$ cat src/rtl/reg_op_sequencer_if.sv
// Command channel into the register op sequencer.
// Valid/ready handshake carrying opcode, load data and shift count.
interface reg_op_sequencer_if #(
    parameter int WIDTH = 4,
    parameter int CNT_W = 3
);
    logic             cmd_valid;
    logic             cmd_ready;
    logic [1:0]       cmd_op;
    logic [WIDTH-1:0] cmd_data;
    logic [CNT_W-1:0] cmd_count;

    modport master (
        output cmd_valid,
        output cmd_op,
        output cmd_data,
        output cmd_count,
        input  cmd_ready
    );

    modport slave (
        input  cmd_valid,
        input  cmd_op,
        input  cmd_data,
        input  cmd_count,
        output cmd_ready
    );
endinterface

$ cat src/rtl/reg_op_sequencer.sv
// Sequences LOAD/INVERT/SHIFT commands into a 4-bit operate-and-load
// register, feeding reg_q back for multi-cycle shifts.
module reg_op_sequencer #(
    parameter int WIDTH = 4,
    parameter int CNT_W = 3
) (
    input  logic               clk,
    input  logic               reset,
    reg_op_sequencer_if.slave  cmd,
    input  logic [WIDTH-1:0]   reg_q,
    output logic [WIDTH-1:0]   reg_i,
    output logic [1:0]         reg_j,
    output logic               reg_load,
    output logic               busy,
    output logic               done
);
    typedef enum logic [1:0] {
        S_IDLE,
        S_EXEC,
        S_DONE
    } state_t;

    localparam logic [1:0] OP_LOAD = 2'b00;

    state_t           r_state;
    logic [1:0]       r_op;
    logic [WIDTH-1:0] r_data;
    logic [CNT_W-1:0] r_rem;
    logic             r_ready;
    logic             r_busy;
    logic             r_done;
    logic             r_load;
    logic [1:0]       r_j;

    logic [CNT_W-1:0] w_rem_new;
    logic [WIDTH-1:0] w_reg_i;

    // Shifts run cmd_count cycles; LOAD and INVERT always take one.
    assign w_rem_new = cmd.cmd_op[1] ? cmd.cmd_count : CNT_W'(1);

    always_ff @(posedge clk) begin
        if (!reset) begin
            r_state <= S_IDLE;
            r_op    <= '0;
            r_data  <= '0;
            r_rem   <= '0;
            r_ready <= 1'b1;
            r_busy  <= 1'b0;
            r_done  <= 1'b0;
            r_load  <= 1'b0;
            r_j     <= '0;
        end else begin
            unique case (r_state)
                S_IDLE: begin
                    if (cmd.cmd_valid) begin
                        r_op    <= cmd.cmd_op;
                        r_data  <= cmd.cmd_data;
                        r_rem   <= w_rem_new;
                        r_ready <= 1'b0;
                        r_busy  <= 1'b1;
                        if (w_rem_new != '0) begin
                            r_state <= S_EXEC;
                            r_load  <= 1'b1;
                            r_j     <= cmd.cmd_op;
                        end else begin
                            r_state <= S_DONE;
                            r_done  <= 1'b1;
                        end
                    end
                end
                S_EXEC: begin
                    if (r_rem == CNT_W'(1)) begin
                        r_state <= S_DONE;
                        r_load  <= 1'b0;
                        r_j     <= '0;
                        r_done  <= 1'b1;
                    end else begin
                        r_rem <= r_rem - CNT_W'(1);
                    end
                end
                S_DONE: begin
                    r_state <= S_IDLE;
                    r_done  <= 1'b0;
                    r_busy  <= 1'b0;
                    r_ready <= 1'b1;
                end
                default: begin
                    r_state <= S_IDLE;
                    r_load  <= 1'b0;
                    r_j     <= '0;
                    r_done  <= 1'b0;
                    r_busy  <= 1'b0;
                    r_ready <= 1'b1;
                end
            endcase
        end
    end

    // Only reg_i sees reg_q combinationally, and only while loading.
    always_comb begin
        w_reg_i = '0;
        if (r_load) begin
            w_reg_i = (r_op == OP_LOAD) ? r_data : reg_q;
        end
    end

    assign reg_i         = w_reg_i;
    assign reg_j         = r_j;
    assign reg_load      = r_load;
    assign busy          = r_busy;
    assign done          = r_done;
    assign cmd.cmd_ready = r_ready;
endmodule

$ cat src/flat_wrapper.sv
// flat-port wrapper written by rule: the top's interface ports become plain ports
module reg_op_sequencer_flat 
#(
    parameter int WIDTH = 4,
    parameter int CNT_W = 3
)
  (clk, reset, reg_q, reg_i, reg_j, reg_load, busy, done, cmd_cmd_valid, cmd_cmd_op, cmd_cmd_data, cmd_cmd_count, cmd_cmd_ready);
  reg_op_sequencer_if #(.WIDTH(WIDTH), .CNT_W(CNT_W)) cmd_i ();
  input  logic clk;
  input  logic reset;
  input  logic [WIDTH-1:0] reg_q;
  output logic [WIDTH-1:0] reg_i;
  output logic [1:0] reg_j;
  output logic reg_load;
  output logic busy;
  output logic done;
  input wire logic [$bits(cmd_i.cmd_valid)-1:0] cmd_cmd_valid;
  input wire logic [$bits(cmd_i.cmd_op)-1:0] cmd_cmd_op;
  input wire logic [$bits(cmd_i.cmd_data)-1:0] cmd_cmd_data;
  input wire logic [$bits(cmd_i.cmd_count)-1:0] cmd_cmd_count;
  output wire logic [$bits(cmd_i.cmd_ready)-1:0] cmd_cmd_ready;
  assign cmd_i.cmd_valid = cmd_cmd_valid;
  assign cmd_i.cmd_op = cmd_cmd_op;
  assign cmd_i.cmd_data = cmd_cmd_data;
  assign cmd_i.cmd_count = cmd_cmd_count;
  assign cmd_cmd_ready = cmd_i.cmd_ready;
  reg_op_sequencer #(.WIDTH(WIDTH), .CNT_W(CNT_W)) u_core (.clk(clk), .reset(reset), .cmd(cmd_i), .reg_q(reg_q), .reg_i(reg_i), .reg_j(reg_j), .reg_load(reg_load), .busy(busy), .done(done));
endmodule
$ cat config.mk
export PLATFORM = ihp-sg13g2
export DESIGN_NAME = reg_op_sequencer_flat
export DESIGN_NICKNAME = d
export VERILOG_FILES = /design/src/rtl/reg_op_sequencer_if.sv /design/src/rtl/reg_op_sequencer.sv /design/src/flat_wrapper.sv
export SDC_FILE = /design/constraint.sdc
export NUM_CORES = 1
export LEC_CHECK = 0
export BUFFER_PORTS_ARGS = -buffer_cell sg13g2_buf_2
export CAP_MARGIN = 20
export CORE_UTILIZATION = 30
export DETAILED_ROUTE_END_ITERATION = 8
export REMOVE_ABC_BUFFERS = 1
export SLEW_MARGIN = 20
export SYNTH_ARGS = -nofsm -noshare
export SYNTH_HDL_FRONTEND = slang
export SYNTH_SLANG_ARGS = --single-unit
export TNS_END_PERCENT = 1
$ cat constraint.sdc
create_clock -name clk -period 2.2 [get_ports clk]
set_input_delay 0.55 -clock clk [delete_from_list [all_inputs] [get_ports clk]]
set_output_delay 0.55 -clock clk [all_outputs]
set_load 0.05 [all_outputs]
==> metrics list, run 1 <==
- Violation count after the first detailed-route iteration: 68
- Area share of the leading cell type in the synthesized netlist: 0.484
* Sinks on Clock Net: 17
* Count of warnings emitted by yosys: 1
* Number of synthesized register bits: 17
- Metal2 is the most crowded layer.
- # setup viols final: 0
- Post-layout net count: 174
* Final routed wire length divided by cell count: between 20 and 25 µm
- # rows: 19
- Area contributors post-synth: sg13g2_dfrbpq_1 (48%), sg13g2_mux2_1 (7.4%), sg13g2_a21oi_1 (6.9%)
- Summed over all layers, the global routing overflow is 0.
- Critical setup path kind: register to output port
- Across the VDD grid, the largest voltage drop is 1.07 mV.
- Distinct cells, synth: 22
* Unrepaired setup endpoints after global routing: false
- Slew at the pin closest to its max-slew limit: about 0.24 ns
- Once the clock tree was built, the resizer swapped 0 gates to a different size.
* Tapcell Cnt: 0
- Netlist area before placement: 0.00172 mm²
* Standard cell with the maximum stage delay on the critical path: sg13g2_mux2_1
* Internal power component: 594 µW
- Once layout is done, the placed cells without fillers occupy between 0.002 and 0.0025 mm².
- For the finished layout, the period the worst path requires is 1.52 ns.
- The H-tree was split into 2 levels.
- The congestion estimate from routability-driven global placement came to 0.461.
- Number of buffer and inverter stages on the critical path: 1
* Max-fanout violation count: 0
* Maximum Capacitance Violations: 0
* Total Die Area: ~0.012 mm²
- Share of the clock period used by the worst path after layout: 0.693
* Vias in the first global route: 870
* Half-perimeter wire length of the detailed placement result: 2670 µm
* Area taken by flip-flops and latches: 833 µm²
* Ratio of total power to cell area: about 350 mW/mm²
- Post-CTS setup buffer count: 0
- Critical path endpoint category: output port
* Setup TNS: 0 ns
- At the worst endpoint, the required time is 1.65 ns.
- 26 I/O pins were placed.
* Via count: 839
* Number of filler cells placed in the layout: approximately 360
- Critical path data arrival time: 0.97 ns
* Final number of hold-violating endpoints: 0
- Number of buffers created by CTS: 5
- Timing would allow up to 656 MHz.
- For this run, global-route usage on Metal2 was measured as 0.103.
- Largest incremental delay on the critical path: between 0.2 and 0.25 ns
- Leakage: 0.210 µW
- The number of antenna violations at the first check in global routing was 0.
- Across all setup checks in the final design, the least slack found is 0.676 ns.
* Switching Share: 0.219
* Vias per std cell: 5.28
* Worst Setup Slack post-DPL: 0.723 ns
* Crit path max fanout: 4
* Power share of the sequential group: 0.608
- First drt pass iteration count: 3
- Quantity of I/O buffers inserted on ports: 25
- Worst clock skew on the final layout: 0.00550 ns
- In this run the tightest slew margin relative to its limit is 0.903.
- Kind of cell adding the most delay to the critical path: simple AND/OR/NAND/NOR gates
- For the worst-skew pair, the clock arrives at the later sink with an insertion delay of approximately 0.19 ns.
- Comb power frac: 0.176
- Die width: 111 µm
- Number of buffers inserted by hold repair at cts: 0
- First-pass GRT wire length: between 5000 and 6000 µm
* Cell chain of the critical path: nor2_1 -> mux2_1 -> and2_1 -> buf_2
* Metal4 routing resource usage after global routing: 0
- Tot GR Track Use: 0.0397
* Combined area of the multi-input logic cells: roughly 800 µm²
- After technology mapping, the gate count stands at approximately 110.
- Portion of total power attributed to the clock network: 0.216
- Total power for the finished layout comes to 761 µW.
- Of the synthesized area, sequential elements account for 0.484.
* Pin count of the biggest net entering global routing: 9
* Core occupancy in the finished layout: 0.397
- Leading cell type in the layout, fill and taps excluded: sg13g2_buf_2
- The min-delay analysis places its worst path in the category register to register.
- Clock tree synthesis selected as its root buffer the cell sg13g2_buf_4.
* Die Y: 111 µm
- Summed over all nets, the switching power comes to 167 µW.
- Metal3 capacity usage during global routing: 0.0613
* CP Launch Type: register
* Total core area: 0.00541 mm²
- CTS tree: done
* Number of DRC violations after detailed routing: 0
* Cell taking the most area after synthesis: sg13g2_dfrbpq_1
- Compared with the post-synthesis result, the final layout area differs by 25.0%.
- Summing all placed instances gives a cell area of 0.00206 mm².
* Commonest non-fill, non-tap cells in the layout: sg13g2_buf_2 (25), sg13g2_dfrbpq_1 (17), sg13g2_tiehi (17)
- For this configuration, the core starts out at a cell density of 0.318.
- The max-slew violation count came to 0.
- Result of the run: complete, no violations
- The number of antenna diodes in the final layout is 0.
- Total wirelength of the detailed-routed design: 3250 µm
- A synthesized cell averages ~16 µm².
- After clock tree synthesis, the clock-pin slew on the worst setup and hold paths is approximately 0.04 ns.
- Fraction of layout cells with a size suffix above 1: 0.195
- In this run the deepest clock path goes through 2 buffers.
* Antenna Violating Nets Remaining: 0
[metrics by stage]
step,hold WS (ns),instances
2_1_floorplan,0.285,120
3_3_place_gp,0.296,151
3_5_place_dp,0.302,151
4_1_cts,0.313,159
5_1_grt,0.331,159
6_report,0.309,159
[worst min-delay path: cells and delay by family, from the launching register on]
| kind | cells | cell delay [ns] |
|---|---|---|
| flops | 1 | 0.18 |
| compound gates | 2 | 0.09 |
[registers in the layout, summed over array words and instances (netlist names)]
| register | count |
|---|---|
| u_core.r_data | 4 |
| u_core.r_rem | 3 |
| u_core.r_op | 2 |
| u_core.r_state | 2 |
| u_core.reg_j | 2 |
| u_core.busy | 1 |
| u_core.cmd.cmd_ready | 1 |
| u_core.done | 1 |
| u_core.reg_load | 1 |
[cell families (layout without fill, tap and decap cells)]
kind of cell	count (synthesis)	after routing	share of synthesized area
multiplexers	7	7	0.0738
AND/OR/NAND/NOR	39	39	0.195
other	1	17	0.00422
flip-flops	17	17	0.484
buffers and inverters	12	46	0.0485
AO/OA/AOI/OAI	33	33	0.194
[cell usage after synthesis]
cell             count
sg13g2_dfrbpq_1     17
sg13g2_a21oi_1      13
sg13g2_o21ai_1      10
sg13g2_and2_1        9
sg13g2_inv_1         7
sg13g2_mux2_1        7
sg13g2_nand2_1       7
sg13g2_nor2_1        7
sg13g2_nor2b_1       6
sg13g2_nand2b_1      5
sg13g2_a22oi_1       4
sg13g2_a21o_1        3
sg13g2_a221oi_1      3
sg13g2_buf_1         3
sg13g2_and3_1        1
sg13g2_buf_2         1
sg13g2_buf_4         1
sg13g2_nor2_2        1
sg13g2_nor3_1        1
sg13g2_nor4_1        1
sg13g2_or2_1         1
sg13g2_tiehi         1
[worst paths after layout]
check	startpoint	slack, ns	cells past startpoint	endpoint
worst max-delay path	u_core.r_op[1]	0.68	4	reg_i[0]
worst min-delay path	u_core.r_data[0]	0.31	2	u_core.r_data[0]
worst max register to register	u_core.r_state[0]	1.13	5	u_core.done
worst min register to register	u_core.r_data[0]	0.31	2	u_core.r_data[0]
[cell type report]
cell class / instances / area share
inverters: 7 / 0.0177
clock buffers: 5 / 0.0338
clock inverters: 3 / 0.00759
multi-input cells: 79 / 0.370
repair buffers: 31 / 0.126
flip-flops and latches: 17 / 0.387
tie cells: 17 / 0.0574
[power groups by stage]
stage | logic, µW | registers [µW] | clock network (µW)
after floorplan | 75.4 | 484 | 0
after global placement | 132 | 467 | 0
after detailed placement | 134 | 467 | 0
after CTS | 134 | 462 | 172
after global routing | 148 | 465 | 189
final | 134 | 463 | 164
[layer usage]
layer   part of all wire  up-vias  wire, µm
Metal2              0.53      358      1730
Metal4             0.012        0        39
Metal3              0.46        8      1480
Metal1                 -      473         -
Metal5                 0        -         0
Power figures use the tool's default switching activity.
==> inputs of run 2 (changes only) <==
==> constraint.sdc (replaced) <==
create_clock -name clk -period 1.5 [get_ports clk]
set_input_delay 0.375 -clock clk [delete_from_list [all_inputs] [get_ports clk]]
set_output_delay 0.375 -clock clk [all_outputs]
set_load 0.05 [all_outputs]
==> run 2 against run 1 <==
Wire length rose by 5.7%. Die area did not move. Critical path type unchanged. Worst hold slack improved by 0.0018 ns. Sequential cell count did not move. Sequential power rose by 47%. Clock skew rose by 0.0024 ns.
==> metrics list, run 2 (synthesis gave the netlist of run 1 again) <==
* Sinks on Clock Net: 17 (unchanged)
* Number of cells traversed by the worst register-to-register path: 5 (unchanged)
- Die width: 111 µm (unchanged)
- Worst clock skew on the final layout: 0.00787 ns (+0.00237 ns)
- Pin count of the biggest net entering global routing: 9 (unchanged)
- The worst setup path is captured at an output port.
* Ratio of total power to cell area: 522 mW/mm² (+47%)
* Final routed wire length divided by cell count: 21.6 µm (+5.7%)
- The measured slew at the worst slew-check pin came to 0.231 ns (-0.0128 ns).
- # setup viols final: 0 (unchanged)
- The leakage power total came to 0.208 µW (-0.57%).
- Worst R2R Setup Slack: 0.44 ns (-0.69 ns)
- The number of buffers added for setup after CTS was 0 (unchanged).
* Crit path max fanout: 4 (unchanged)
- The worst-case vdd ir drop was 3.83 mV (+260%).
- The power consumption came to 1120 µW (+47%).
- More flip-flops sit in one register than any other, and that register is u_core.r_data.
- Share of the clock period used by the worst path after layout: 0.911
- The total iterations of the first detailed-routing run is 4 (+1).
* Fraction of layout cells with a size suffix above 1: 0.195 (unchanged)
* Total core area: 0.00541 mm² (unchanged)
- Worst Setup Slack post-DPL: 0.336 ns (-0.387 ns)
- Number of buffers inserted by hold repair at cts: 0 (unchanged)
* Violation count after the first detailed-route iteration: 73 (+7.4%)
* Initial Utilization: 0.318 (unchanged)
* Setup TNS: 0 ns (unchanged)
- Max FFs per register: 4 (unchanged)
- Final critical-path required period: around 1.4 ns
- Post-layout net count: 174 (unchanged)
- The layout-stage area growth over the synthesis result is 25.0% (unchanged).
- Insertion delay to the later sink of the worst-skew pair: 0.19 ns (about the same)
* Number of buffer and inverter stages on the critical path: 1 (unchanged)
- Vias per std cell: 5.58 (+5.7%)
* Half-perimeter wire length of the detailed placement result: 2720 µm (+1.9%)
* Cell chain of the critical path: nor2_1 -> mux2_1 -> and2_1 -> buf_2
- Result of the run: complete, no violations
- The tree is rooted in a sg13g2_buf_4.
- The I/O pin count is 26 (unchanged).
- Hold path startpoint: u_core.r_op[1]
- The die height was 111 µm (unchanged).
* Kind of cell adding the most delay to the critical path: simple AND/OR/NAND/NOR gates
- Maximum Capacitance Violations: 0 (unchanged)
- Quantity of I/O buffers inserted on ports: 25 (unchanged)
- Largest regs: u_core.r_data x4, u_core.r_rem x3
* Number of antenna violations at the first check in global routing: 0 (unchanged)
- The path class of the tightest hold or removal check is register to register.
* Number of buffers created by CTS: 5 (unchanged)
* Critical path data arrival time: 0.99 ns (+0.02 ns)
* # rows: 19 (unchanged)
- Critical setup path kind: register to output port
- Tot GR Track Use: 0.0410 (+0.00127)
- Total wirelength of the detailed-routed design: 3440 µm (+5.7%)
- The final worst-path setup slack was 0.133 ns (-0.542 ns).
* Antenna cells: 0 (unchanged)
* Endpoint of the worst register-to-register path: u_core.r_rem[2]
* H-tree depth reported by CTS: 2 (unchanged)
- Setup repair after global routing left no endpoint under its margin.
- Slew margin rel.: 0.908 (+0.00510)
* Worst-path clk slew: 0.05 ns (about the same)
* Largest incremental delay on the critical path: 0.21 ns (about the same)
* Number of DRC violations after detailed routing: 0 (unchanged)
* Total Die Area: 0.0123 mm² (unchanged)
* Worst hold path endpoint: u_core.r_op[1]
- For this run, the top clock speed supported by timing is between 700 and 800 MHz.
- Max-fanout violation count: 0 (unchanged)
- The worst-case clock buffer depth came to 2 (unchanged).
* Placer Congestion: 0.472 (+2.3%)
* CP Launch Type: register
- Tapcell Cnt: 0 (unchanged)
- The max-slew violation count came to 0 (unchanged).
- Number of cells on the worst hold path: 2 (unchanged)
- Crit Reg-Reg Startpoint: u_core.r_state[0]
- The required time of the critical path is 1.12 ns (-0.53 ns).
* Vias in the first global route: 865 (-0.57%)
- The via count was 887 (+5.7%).
- The library cell used most frequently in the layout, excluding fill and tap cells, is sg13g2_buf_2.
- CTS tree: done
- The total grt overflow came to 0 (unchanged).
- Final number of hold-violating endpoints: 0 (unchanged)
- Post-CTS Resized: 0 (unchanged)
* Antenna Violating Nets Remaining: 0 (unchanged)
* Standard cell with the maximum stage delay on the critical path: sg13g2_mux2_1
- Leaving out fill and tap cells, the most frequent cells in the layout are sg13g2_buf_2 (25), sg13g2_dfrbpq_1 (17), sg13g2_tiehi (17).
- The first-pass GRT wire length came to 5470 µm (+7.5%).
==> run 2: layer usage <==
metal | global-route usage | wire length [µm] | part of all wire
Metal2 | 0.109 | 1770 | 0.51
Metal3 | 0.0596 | 1490 | 0.43
Metal4 | 0.00196 | 176 | 0.051
Metal5 | 0 | 0 | 0
==> run 2: power breakdown <==
| group | internal (µW) | switching [µW] |
|---|---|---|
| combinational | 82.0 | 114 |
| clock | 129 | 117 |
| sequential | 660 | 20.6 |
==> run 2: layout make-up <==
type	count	area [µm²]
Multi-Input combinational cell	79	797
Timing Repair Buffer	31	270
Clock buffer	5	72.6
Tie cell	17	123
Sequential cell	17	833
Clock inverter	3	16.3
Fill cell	366	3260
Inverter	7	38.1
==> run 2: per-stage QoR <==
| stage | area, µm² | hold slack, ns | std cells | utilization |
|---|---|---|---|---|
| 5_1_grt | 2150 | 0.326 | 159 | 0.397 |
| 6_report | 2150 | 0.311 | 159 | 0.397 |
| 2_1_floorplan | 1790 | 0.285 | 120 | - |
| 3_5_place_dp | 2060 | 0.300 | 151 | 0.381 |
| 3_3_place_gp | 2060 | 0.295 | 151 | 0.381 |
| 4_1_cts | 2150 | 0.312 | 159 | 0.397 |
==> run 2: how the worst max path moves through the flow <==
stage                       to  slack, ns           start  depth (start not counted)
6_report              reg_i[1]       0.13  u_core.r_op[0]                          4
5_1_grt               reg_i[1]       0.05  u_core.r_op[0]                          4
4_1_cts               reg_i[1]       0.11  u_core.r_op[0]                          4
3_5_place_dp          reg_i[1]       0.34  u_core.r_op[0]                          4
3_3_place_gp          reg_i[0]       0.36  u_core.r_op[0]                          4
2_1_floorplan  u_core.reg_j[0]       0.39   cmd_cmd_valid                          4
==> run 2: tightest hold or removal path, cell delays in order (launching register included) <==
cell and delay [ns]:
sg13g2_dfrbpq_1 0.18, sg13g2_o21ai_1 0.04, sg13g2_a21oi_1 0.05
==> inputs of run 3 (changes only) <==
--- a/config.mk
+++ b/config.mk
@@ -5,10 +5,10 @@
 export SDC_FILE = /design/constraint.sdc
 export NUM_CORES = 1
 export LEC_CHECK = 0
-export BUFFER_PORTS_ARGS = -buffer_cell sg13g2_buf_2
 export CAP_MARGIN = 20
 export CORE_UTILIZATION = 30
 export DETAILED_ROUTE_END_ITERATION = 8
+export DONT_BUFFER_PORTS = 1
 export REMOVE_ABC_BUFFERS = 1
 export SLEW_MARGIN = 20
 export SYNTH_ARGS = -nofsm -noshare
==> run 3 against run 2 <==
Sequential power is 2.9% higher. Global-route usage is 0.13 points lower. Wire length is 8.7% lower. Non-clock buffer count is 24 lower. Total power is 2.7% lower. Clock power hardly changed. Critical endpoint is now reg_i[3]. Largest power group unchanged. Highest routed layer unchanged.
==> metrics list, run 3 (synthesis gave the netlist of run 1 again) <==
- The number of antenna violations at the first check in global routing was 0 (unchanged).
* Number of DRC violations after detailed routing: 0 (unchanged)
- Vias in the first global route: 803 (-7.2%)
* Final critical-path setup slack: 0.138 ns (+0.00497 ns)
* Total gr overflow: 0 (unchanged)
* Critical path data arrival time: 0.99 ns (about the same)
- The required time of the critical path is 1.12 ns (about the same).
- The number of rows created at floorplan came to 19 (unchanged).
- The tapcell count was 0 (unchanged).
- The number of DRC markers after the initial detailed-route iteration came to 69 (-5.5%).
- Number of pins exceeding their max-slew limit in the final report: 0 (unchanged)
- Unrepaired setup endpoints after global routing: false
- Worst Setup Slack post-DPL: 0.338 ns (+0.00161 ns)
* Worst-case vdd ir drop: 5.14 mV (+34%)
- Comb power frac: 0.133 (-0.041)
- Final critical-path required period: 1.36 ns (-0.00497 ns)
* Sinks on Clock Net: 17 (unchanged)
- Deepest clock path buffer count: 2 (unchanged)
* Post-layout net count: 150 (-14%)
- Quantity of I/O buffers inserted on ports: 0 (-100%)
- The insertion delay to the later sink of the worst-skew pair came to 0.19 ns (about the same).
* Largest regs: u_core.r_data x4, u_core.r_rem x3
* Endpoint of the worst register-to-register path: u_core.done
- Commonest non-fill, non-tap cells in the layout: sg13g2_dfrbpq_1 (17), sg13g2_tiehi (17), sg13g2_a21oi_1 (13)
- The post-DP HPWL is 2530 µm (-7.1%).
- STA classifies the critical path startpoint as a register.
* Fraction of layout cells with a size suffix above 1: 0.0444 (-0.151)
* Post-CTS Resized: 0 (unchanged)
* Switch Pwr: 240 µW (-4.2%)
- The measured slew at the worst slew-check pin is 0.241 ns (+0.0103 ns).
* Placer Congestion: 0.468 (-0.89%)
- Hold Path Class: input port to register
* Setup TNS: 0 ns (unchanged)
- Max-fanout violation count: 0 (unchanged)
* Worst clock skew on the final layout: 0.00748 ns (-0.000387 ns)
* Number of buffers created by CTS: 5 (unchanged)
- The count of final setup violators came to 0 (unchanged).
* Number of cells on the worst hold path: 2 (unchanged)
- Io pins: 26 (unchanged)
* Critical setup path kind: register to output port
- The number of failing hold endpoints at the final stage came to 0 (unchanged).
- The width of the die came to 111 µm (unchanged).
- H-tree depth reported by CTS: 2 (unchanged)
* Ratio of total power to cell area: 566 mW/mm² (+8.4%)
- Most flop-heavy register: u_core.r_data
- Total wirelength of the detailed-routed design: 3140 µm (-8.7%)
- The cell area after placement was 0.00184 mm² (-11%).
- TritonCTS built the clock tree.
- The count of hold buffers inserted by post-cts repair is 0 (unchanged).
* First drt pass iteration count: 4 (unchanged)
- Crit Reg-Reg Startpoint: u_core.r_state[0]
- Upper clock frequency limit: 734 MHz (+0.37%)
- The count of cells along the worst register-to-register path was 5 (unchanged).
* Antenna Violating Nets Remaining: 0 (unchanged)
- Worst R2R Setup Slack: 0.46 ns (+0.02 ns)
* Design area: 0.00193 mm² (-10%)
* First-pass GRT wire length: 5160 µm (-5.8%)
* Crit path max fanout: 4 (unchanged)
* Total Die Area: 0.0123 mm² (unchanged)
- The portion of total power attributed to sequential cells came to 0.642 (+0.035).
* Share of the clock period used by the worst path after layout: 0.908 (-0.00331)
- Initial Utilization: 0.318 (unchanged)
- The count of placed standard cells in the final layout, fillers left out is 135 (-15%).
- The register clock-pin slew on the reported worst setup and hold paths came to 0.04 ns (about the same).
- The count of antenna diodes in the layout is 0 (unchanged).
- The count of placed standard cells including taps was 127 (-16%).
- The detail-routed via count per cell was 5.70 (+2.2%).
* Final routed wire length divided by cell count: 23.3 µm (+7.5%)
- Switching Share: 0.220 (-0.00360)
- The run finished with clean final reports.
- The number of flip-flops under the largest register name came to 4 (unchanged).
- Total core area: 0.00541 mm² (unchanged)
- Die Y: 111 µm (unchanged)
* Via count: 770 (-13%)
- The pin count of the biggest net entering global routing was 9 (unchanged).
- Leakage: 0.219 µW (+5.0%)
- The power consumption came to 1090 µW (-2.7%).
- Maximum Capacitance Violations: 0 (unchanged)
* Layout area overhead: 12.2%
- STA classifies the critical path endpoint as an output port.
- In this run the most critical hold path is launched from reset.
- Tot GR Track Use: 0.0396 (-0.00135)
- The fraction of power consumed by the clock network is 0.225 (+0.006).
- Worst hold path endpoint: u_core.busy
- The total internal power was 851 µW (-2.2%).
* Slew margin rel.: 0.904 (-0.00411)
* Post-CTS setup buffer count: 0 (unchanged)
- The tree is rooted in a sg13g2_buf_4.
==> run 3: metal layers <==
layer,share of wire,track usage,wire [µm]
Metal3,0.45,0.0616,1430
Metal5,0,0,0
Metal2,0.53,0.102,1680
Metal4,0.012,0,38
==> run 3: stage by stage <==
step           utilization  hold slack [ns]
2_1_floorplan            -            0.285
3_3_place_gp         0.340            0.300
3_5_place_dp         0.340            0.302
4_1_cts              0.357            0.269
5_1_grt              0.357            0.267
6_report             0.357            0.275
==> run 3: critical path, cell delays in order (launching register included) <==
cell             delay (ns)
sg13g2_dfrbpq_1        0.18
sg13g2_nor2_1          0.20
sg13g2_mux2_1          0.21
sg13g2_and2_1          0.20
==> run 3: area by class of cell <==
type	count	area (µm²)
Multi-Input combinational cell	79	797
Tie cell	17	123
Sequential cell	17	833
Clock buffer	5	72.6
Timing Repair Buffer	7	50.8
Clock inverter	3	16.3
Fill cell	374	3480
Inverter	7	38.1
==> run 3: worst max-delay path by stage <==
stage / from / slack [ns] / cells after the start / end
floorplan: cmd_cmd_valid / 0.39 / 4 / u_core.reg_j[0]
global placement: u_core.r_op[0] / 0.39 / 3 / reg_i[1]
detailed placement: u_core.r_op[0] / 0.34 / 3 / reg_i[3]
CTS: u_core.r_op[1] / 0.12 / 3 / reg_i[3]
global route: u_core.r_op[1] / 0.08 / 3 / reg_i[3]
finish: u_core.r_op[1] / 0.14 / 3 / reg_i[3]
==> run 3: power by group through the flow <==
stage                     clock (µW)  combinational, µW  sequential (µW)
after floorplan                    0                111              710
after global placement             0                141              708
after detailed placement           0                144              709
after CTS                        249                145              702
after global routing             272                162              705
final                            245                145              701
